==> config.mk <==
export PLATFORM = asap7
export DESIGN_NAME = tinysat_solver
export DESIGN_NICKNAME = d
export VERILOG_FILES = /design/src/rtl/tinysat_solver.sv
export SDC_FILE = /design/constraint.sdc
export NUM_CORES = 1
export LEC_CHECK = 0
export ABC_AREA = 1
export BUFFER_PORTS_ARGS = -buffer_cell BUFx2_ASAP7_75t_R
export CAP_MARGIN = 20
export CORE_ASPECT_RATIO = 0.7
export CORE_MARGIN = 1
export CORE_UTILIZATION = 41
export CORNER = TC
export DETAILED_ROUTE_END_ITERATION = 6
export GPL_TIMING_DRIVEN = 0
export HOLD_SLACK_MARGIN = 15.0
export PLACE_DENSITY = 0.65
export SLEW_MARGIN = 20
export SYNTH_ARGS = -nofsm -noshare
export SYNTH_HDL_FRONTEND = slang
export SYNTH_SLANG_ARGS = --single-unit
==> constraint.sdc <==
# times in ps, capacitances in fF
create_clock -name clk -period 380 [get_ports clk]
set_input_delay 38 -clock clk [delete_from_list [all_inputs] [get_ports clk]]
set_output_delay 38 -clock clk [all_outputs]
set_load 2 [all_outputs]
==> src/rtl/tinysat_solver.sv <==
// Brute-force CNF SAT solver: streamed DIMACS-style literals, one candidate assignment per cycle.
// Define TINYSAT_COUNT_EN to run the exhaustive search and count every satisfying assignment.
module tinysat_solver #(
   parameter int NVARS       = 4,
   parameter int MAX_CLAUSES = 8,
   parameter int LIT_W       = 5
) (
   input  logic             clk,
   input  logic             rst,
   input  logic             run,
   input  logic             load,
   input  logic [LIT_W-1:0] data,
   output logic [NVARS-1:0] x,
   output logic             sol,
   output logic             done,
   output logic             busy,
   output logic             ovf,
   output logic [NVARS:0]   count
);

   localparam int NC_W = $clog2(MAX_CLAUSES + 1);

   localparam logic [1:0] S_IDLE   = 2'd0;
   localparam logic [1:0] S_SEARCH = 2'd1;
   localparam logic [1:0] S_DONE   = 2'd2;

   localparam logic [NVARS:0] CAND_LAST = {1'b0, {NVARS{1'b1}}};

   logic [1:0]             state;
   logic [NVARS:0]         cand;
   logic [NC_W-1:0]        nclauses;
   logic [NVARS-1:0]       pos_mem [MAX_CLAUSES];
   logic [NVARS-1:0]       neg_mem [MAX_CLAUSES];
   logic [NVARS-1:0]       stage_pos;
   logic [NVARS-1:0]       stage_neg;

   logic [MAX_CLAUSES-1:0] clause_ok;
   logic                   all_sat;
   logic                   last_cand;
   logic [LIT_W-1:0]       mag;
   logic                   lit_zero;
   logic                   lit_bad;
   logic                   slot_free;

`ifdef TINYSAT_COUNT_EN
   logic                   found;
   logic [NVARS-1:0]       first_x;
`endif

   assign busy = (state == S_SEARCH);

   // The most negative literal negates to itself; as unsigned it exceeds NVARS and is rejected.
   assign mag       = data[LIT_W-1] ? -data : data;
   assign lit_zero  = (data == '0);
   assign lit_bad   = (mag > LIT_W'(NVARS));
   assign slot_free = (int'(nclauses) < MAX_CLAUSES);

   always_comb begin
      // NOTE: every combinational output gets a default first so no latch is inferred.
      clause_ok = '0;
      for (int i = 0; i < MAX_CLAUSES; i++) begin
         clause_ok[i] = (int'(nclauses) <= i)
                      | (|(pos_mem[i] & cand[NVARS-1:0]))
                      | (|(neg_mem[i] & ~cand[NVARS-1:0]));
      end
      all_sat   = &clause_ok;
      last_cand = (cand == CAND_LAST);
   end

   always_ff @(posedge clk) begin
      if (rst) begin
         state     <= S_IDLE;
         cand      <= '0;
         nclauses  <= '0;
         stage_pos <= '0;
         stage_neg <= '0;
         x         <= '0;
         sol       <= 1'b0;
         done      <= 1'b0;
         ovf       <= 1'b0;
         // NOTE: clause storage is cleared on reset because rst must wipe the whole formula.
         for (int i = 0; i < MAX_CLAUSES; i++) begin
            pos_mem[i] <= '0;
            neg_mem[i] <= '0;
         end
`ifdef TINYSAT_COUNT_EN
         count     <= '0;
         found     <= 1'b0;
         first_x   <= '0;
`endif
      end else begin
         case (state)
            S_IDLE: begin
               if (run) begin
                  state <= S_SEARCH;
                  cand  <= '0;
                  x     <= '0;
`ifdef TINYSAT_COUNT_EN
                  count <= '0;
                  found <= 1'b0;
`endif
               end
               if (load) begin
                  if (lit_zero) begin
                     if (slot_free) begin
                        for (int i = 0; i < MAX_CLAUSES; i++) begin
                           if (int'(nclauses) == i) begin
                              pos_mem[i] <= stage_pos;
                              neg_mem[i] <= stage_neg;
                           end
                        end
                        nclauses <= nclauses + NC_W'(1);
                     end else begin
                        ovf <= 1'b1;
                     end
                     stage_pos <= '0;
                     stage_neg <= '0;
                  end else if (lit_bad) begin
                     ovf <= 1'b1;
                  end else begin
                     for (int i = 0; i < NVARS; i++) begin
                        if (mag == LIT_W'(i + 1)) begin
                           if (data[LIT_W-1]) stage_neg[i] <= 1'b1;
                           else               stage_pos[i] <= 1'b1;
                        end
                     end
                  end
               end
            end

            S_SEARCH: begin
`ifdef TINYSAT_COUNT_EN
               if (all_sat) begin
                  count <= count + (NVARS+1)'(1);
                  if (!found) begin
                     found   <= 1'b1;
                     first_x <= cand[NVARS-1:0];
                  end
               end
               if (last_cand) begin
                  state <= S_DONE;
                  done  <= 1'b1;
                  sol   <= found | all_sat;
                  x     <= found ? first_x : (all_sat ? cand[NVARS-1:0] : '0);
               end else begin
                  cand <= cand + (NVARS+1)'(1);
               end
`else
               if (all_sat || last_cand) begin
                  state <= S_DONE;
                  done  <= 1'b1;
                  sol   <= all_sat;
                  x     <= all_sat ? cand[NVARS-1:0] : '0;
               end else begin
                  cand <= cand + (NVARS+1)'(1);
               end
`endif
            end

            S_DONE: begin
               if (!run) begin
                  state <= S_IDLE;
                  done  <= 1'b0;
                  sol   <= 1'b0;
               end
            end

            default: state <= S_IDLE;
         endcase
      end
   end

`ifndef TINYSAT_COUNT_EN
   assign count = '0;
`endif

endmodule

==> results.json, run 1 <==
{
  "synthDistinctLibCells": 31,
  "p_per_area_nw_per_um2": 6920,
  "clockBufferDepth": 2,
  "fin_crit_ps": 338,
  "ys.flop_type": "DFFHQNx1",
  "syn_inst": 593,
  "ys_seq_elements": 90,
  "vias": 4807,
  "slowest_stage": "DFFHQNx1",
  "crit_path_frequent_cell": "NAND3x1",
  "h-tree-depth": 3,
  "die_w_um": 17.8,
  "fin_worst_skew_ps": 4.85,
  "crit_type": "flop to flop",
  "syn_area_um2": 71.7,
  "placedCellCount": 693,
  "worstMarginPinSlew_ps": 96.2,
  "avgRoutedWirePerCell_um": 2.05,
  "fill_cells": 861,
  "dp_hpwl_um": 1130,
  "crit_path_max_fanout": 10,
  "hold_viol_final": 0,
  "critical_path_required_ps": 433,
  "core_area_um2": 170,
  "diodes": 0,
  "end_kind": "flop",
  "postCtsResizedCells": 0,
  "grt_util_all_layers": 0.0792,
  "cp.arrival_ps": 391,
  "fin_total_pwr_mw": 0.535,
  "ant_nets": 0,
  "fin_cells": 714,
  "syn2layout_area_growth_pct": 7.81,
  "setup_violations": 0,
  "tns_ps": 0,
  "leakage_nw": 72.6,
  "vias_per_cell": 6.73,
  "clkTransAtPathRegs_ps": 27,
  "dr.pass1.iters": 3,
  "cp_cell_sequence": "BUFx2, NAND3x1, NAND3x1, OAI22x1, NOR2x1, AOI21x1, OAI21x1, AND2x2, NOR2x2",
  "synthArstFlopShare": 0,
  "synth_sequential_area_ratio": 0.366,
  "finalMaxSlewViolations": 0,
  "drive_above_1_share": 0.180,
  "peakVddDrop_mv": 2.52,
  "grt-ovfl-total": 0,
  "grt_pass1_wl_um": 2280,
  "ctsRootBufferMaster": "BUFx4",
  "synth.avg_cell_area_um2": 0.121,
  "numPortBuffers": 16,
  "holdBufCountCts": 5,
  "timing.fmax_ghz": 2.96,
  "grt_max_degree": 15,
  "rsz0062_at_grt": "no",
  "worstSetupStartpointType": "flop",
  "place_area_um2": 75.3,
  "cts.sinks": 90,
  "cts_tree": "built",
  "fp.dieArea_um2": 232,
  "drc_errors": 0,
  "period_share": 0.889,
  "max-slew-margin-rel": 0.699,
  "gp_routability_congestion": 0.589,
  "drt_iter0_markers": 51,
  "rows": 40,
  "start_util": 0.421,
  "hold_class": "input pin to flop",
  "max_cap_viol_count": 0,
  "grt_pass1_vias": 4430,
  "postLayoutCellArea_um2": 77.3,
  "cpPeakStageDelay_ps": 82,
  "wl_um": 1460,
  "cts_buffers": 9,
  "yosysWarnings": 1,
  "die_y_um": 13.1,
  "fin_nets": 638,
  "postCtsSetupBuffers": 0,
  "status": "completed",
  "ios": 22,
  "insertion_delay_ps": 67
}
power by group:
group          leakage, nW  switching [mW]  total [mW]  internal [mW]
sequential            19.8         0.00338       0.290          0.286
clock                 1.79          0.0954       0.157         0.0614
combinational         51.0          0.0553      0.0882         0.0328
metrics by stage:
| stage | util | worst slack [ps] | hold WS [ps] |
|---|---|---|---|
| floorplan | - | 76.5 | 48.0 |
| global placement | 0.442 | 45.4 | 59.3 |
| detailed placement | 0.442 | 43.0 | 60.2 |
| CTS | 0.454 | 41.3 | 27.3 |
| global route | 0.454 | 29.5 | 26.0 |
| finish | 0.454 | 42.2 | 29.4 |
path summary, 6_finish.rpt:
check / from / depth (start not counted) / slack (ps) / end
worst max-delay path: nclauses[2] / 9 / 42 / cand[4]
worst min-delay path: run / 5 / 29 / state[1]
worst max register to register: nclauses[2] / 9 / 42 / cand[4]
worst min register to register: stage_neg[3] / 1 / 59 / stage_neg[3]
sequential cells by signal, summed over array words and instances (netlist names):
register / cells
pos_mem: 32
state: 2
neg_mem: 32
stage_neg: 4
x: 4
cand: 5
stage_pos: 4
nclauses: 4
sol: 1
done: 1
ovf: 1
cells by family after synthesis:
| group | after synthesis | share of synthesized area |
|---|---|---|
| compound gates | 137 | 0.201 |
| xor+xnor | 2 | 0.00448 |
| buf+inv | 109 | 0.0993 |
| flops | 90 | 0.366 |
| other cells | 1 | 0.000610 |
| simple gates | 254 | 0.329 |
layer usage:
layer	track usage	wire length (µm)	part of all wire	vias up
M1	-	-	-	1957
M2	0.206	687	0.47	2593
M3	0.142	618	0.42	233
M4	0.0243	134	0.092	24
M5	0.0144	21	0.014	0
M6	0	0	0	0
M7	0	0	0	-
critical path: cells and delay by family (launching register included):
family / cells / cell delay [ps]
and+or+nand+nor: 5 / 109
AOI/OAI and AO/OA: 3 / 84
DFF: 1 / 82
buffers and inverters: 1 / 48
layout make-up:
cell class / count / area [µm²] / area share
plain buffers: 27 / 3.38 / 0.0438
clock buffers: 12 / 1.27 / 0.0164
clock inverters: 4 / 0.292 / 0.00377
inverters: 82 / 3.73 / 0.0483
multi-input cells: 393 / 38.3 / 0.495
flip-flops and latches: 90 / 26.2 / 0.340
well taps: 80 / 2.33 / 0.0302
tie cells: 5 / 0.219 / 0.00283
repair buffers: 21 / 1.53 / 0.0198
cells in the final DEF, fill, tap and decap left out, drive strengths merged, types with 3 or more instances in the layout:
| cell | n |
|---|---|
| INV | 86 |
| TIELO | 5 |
| BUF | 60 |
| NAND3 | 9 |
| AND4 | 3 |
| AO32 | 8 |
| AOI22 | 8 |
| AND3 | 25 |
| AOI21 | 16 |
| NOR2 | 148 |
| OAI21 | 15 |
| OAI22 | 7 |
| NOR3 | 3 |
| DFFHQN | 90 |
| AND2 | 16 |
| AO21 | 68 |
| OA21 | 12 |
| OR3 | 4 |
| NAND2 | 45 |
synth_stat cells, types with 4 or more instances:
cell | n | share of area
AND2x2 | 16 | 0.020
AND3x1 | 24 | 0.029
AO21x1 | 68 | 0.083
AO32x1 | 8 | 0.013
AOI21x1 | 16 | 0.026
AOI22x1 | 8 | 0.016
BUFx12f | 6 | 0.022
BUFx2 | 16 | 0.016
DFFHQNx1 | 90 | 0.37
INVx1 | 72 | 0.044
INVx2 | 10 | 0.0081
NAND2x1 | 43 | 0.052
NAND3x1 | 9 | 0.020
NOR2x1 | 143 | 0.17
NOR2x2 | 5 | 0.010
OA21x2 | 12 | 0.017
OAI21x1 | 15 | 0.024
OAI22x1 | 7 | 0.014
OR3x1 | 4 | 0.0049
Note: power is estimated with default switching activity, not from simulation.
==> inputs of run 2 (changes only) <==
--- a/config.mk
+++ b/config.mk
@@ -12,6 +12,7 @@
 export CORE_MARGIN = 1
 export CORE_UTILIZATION = 41
 export CORNER = TC
+export CTS_CLUSTER_SIZE = 12
 export DETAILED_ROUTE_END_ITERATION = 6
 export GPL_TIMING_DRIVEN = 0
 export HOLD_SLACK_MARGIN = 15.0
==> constraint.sdc (replaced) <==
# times in ps, capacitances in fF
create_clock -name clk -period 380 [get_ports clk]
set_input_delay 76 -clock clk [delete_from_list [all_inputs] [get_ports clk]]
set_output_delay 76 -clock clk [all_outputs]
set_load 2 [all_outputs]
==> run 2 against run 1 <==
Net effect: routed wire length increased by 0.14%; clock skew increased by 0.15 ps; sequential cell count unchanged; worst setup slack got worse by 2.3 ps; global-route usage about the same; combinational power decreased by 0.9%; first-iteration DRC count increased by 49%; via count decreased by 0.23%; clock-buffer cell count unchanged; final cell count decreased by 0.70%; total power decreased by 0.11%.
==> results.json, run 2 (synthesized netlist as in run 1, its figures left out) <==
{
  "postLayoutCellArea_um2": 76.9,
  "cts_tree": "built",
  "rsz0062_at_grt": "no",
  "hold-worst-slack_ps": 34.1,
  "syn2layout_area_growth_pct": 7.30,
  "fp.dieArea_um2": 232,
  "max-slew-margin-rel": 0.698,
  "fin_nets": 633,
  "hold_class": "input pin to flop",
  "wl_um": 1460,
  "drc_errors": 0,
  "h-tree-depth": 3,
  "drt_iter0_markers": 76,
  "drive_above_1_share": 0.173,
  "numPortBuffers": 16,
  "max_cap_viol_count": 0,
  "die_y_um": 13.1,
  "cts.sinks": 90,
  "hold_depth": 3,
  "layout_setup_ws_ps": 40.0,
  "rows": 40,
  "grt_pass1_vias": 4402,
  "fin_total_pwr_mw": 0.534,
  "holdBufCountCts": 0,
  "worstMarginPinSlew_ps": 96.5,
  "critical_path_required_ps": 433,
  "finalMaxSlewViolations": 0,
  "insertion_delay_ps": 67,
  "layout_common_cells": "NOR2x1, DFFHQNx1, INVx1",
  "grt_pass1_wl_um": 2280,
  "peakVddDrop_mv": 2.52,
  "setup_violations": 0,
  "gp_routability_congestion": 0.589,
  "crit_type": "flop to flop",
  "worstSetupStartpointType": "flop",
  "multi_input_area_um2": 38.3,
  "fin_crit_ps": 340,
  "period_share": 0.895,
  "grt_util_all_layers": 0.0791,
  "ios": 22,
  "tns_ps": 0,
  "grt_max_degree": 15,
  "layout_commonest_cell": "NOR2x1",
  "status": "completed",
  "start_util": 0.421,
  "diodes": 0,
  "place_area_um2": 75.3,
  "grt-ovfl-total": 0,
  "avgRoutedWirePerCell_um": 2.06,
  "fill_cells": 867,
  "end_kind": "flop",
  "timing.fmax_ghz": 2.94,
  "die_w_um": 17.8,
  "cp.arrival_ps": 393,
  "top_regs": "neg_mem (32), pos_mem (32), cand (5)",
  "ctsRootBufferMaster": "BUFx4",
  "leakage_nw": 72.2,
  "postCtsSetupBuffers": 0,
  "vias_per_cell": 6.76,
  "vias": 4796,
  "hold_viol_final": 0,
  "crit_path_max_fanout": 10,
  "dpl_worst_slack_ps": 39.7,
  "dr.pass1.iters": 3,
  "postCtsResizedCells": 0,
  "clockBufferDepth": 2,
  "clkTransAtPathRegs_ps": 27,
  "reg2reg_depth": 9,
  "dp_hpwl_um": 1130,
  "ff_latch_area_um2": 26.2,
  "ant_nets": 0,
  "core_area_um2": 170,
  "fin_worst_skew_ps": 4.99,
  "p_per_area_nw_per_um2": 6950,
  "cts_buffers": 9
}
run 2: cell types whose count changed in the layout (fill, tap and decap cells not counted):
| cell | delta |
|---|---|
| BUFx2 | -5 |
run 2: critical path: stages, from the launching register on:
cell and delay (ps):
DFFHQNx1 82, BUFx2 48, NAND3x1 25, NAND3x1 18, OAI22x1 21, NOR2x1 19
AOI21x1 23, OAI21x1 40, AND2x2 38, NOR2x2 10
run 2: final cells by class:
cell class | instances | share of cell area
Inverter | 82 | 0.0485
Multi-Input combinational cell | 393 | 0.498
Tap cell | 80 | 0.0303
Timing Repair Buffer | 16 | 0.0152
Sequential cell | 90 | 0.341
Clock buffer | 12 | 0.0165
Clock inverter | 4 | 0.00379
Tie cell | 5 | 0.00284
Buffer | 27 | 0.0440
run 2: power by group:
group	switching [mW]	internal, mW
registers	0.00339	0.286
logic	0.0552	0.0322
clock network	0.0956	0.0614
total	0.154	0.380
run 2: path summary, 6_finish.rpt:
kind	startpoint	to	slack, ps
min reg2reg	stage_neg[3]	stage_neg[3]	59
max	nclauses[2]	cand[1]	40
min	run	state[1]	34
max reg2reg	nclauses[2]	cand[1]	40
run 2: through the flow:
step | std cells | util
3_3_place_gp | 693 | 0.442
2_1_floorplan | 597 | -
6_report | 709 | 0.452
4_1_cts | 709 | 0.452
5_1_grt | 709 | 0.452
3_5_place_dp | 693 | 0.442
run 2: layer usage:
| metal | up-vias | global-route usage | wire [µm] |
|---|---|---|---|
| M1 | 1947 | - | - |
| M5 | 0 | 0.0144 | 21 |
| M4 | 21 | 0.0240 | 132 |
| M7 | - | 0 | 0 |
| M6 | 0 | 0 | 0 |
| M2 | 2591 | 0.207 | 691 |
| M3 | 237 | 0.141 | 616 |
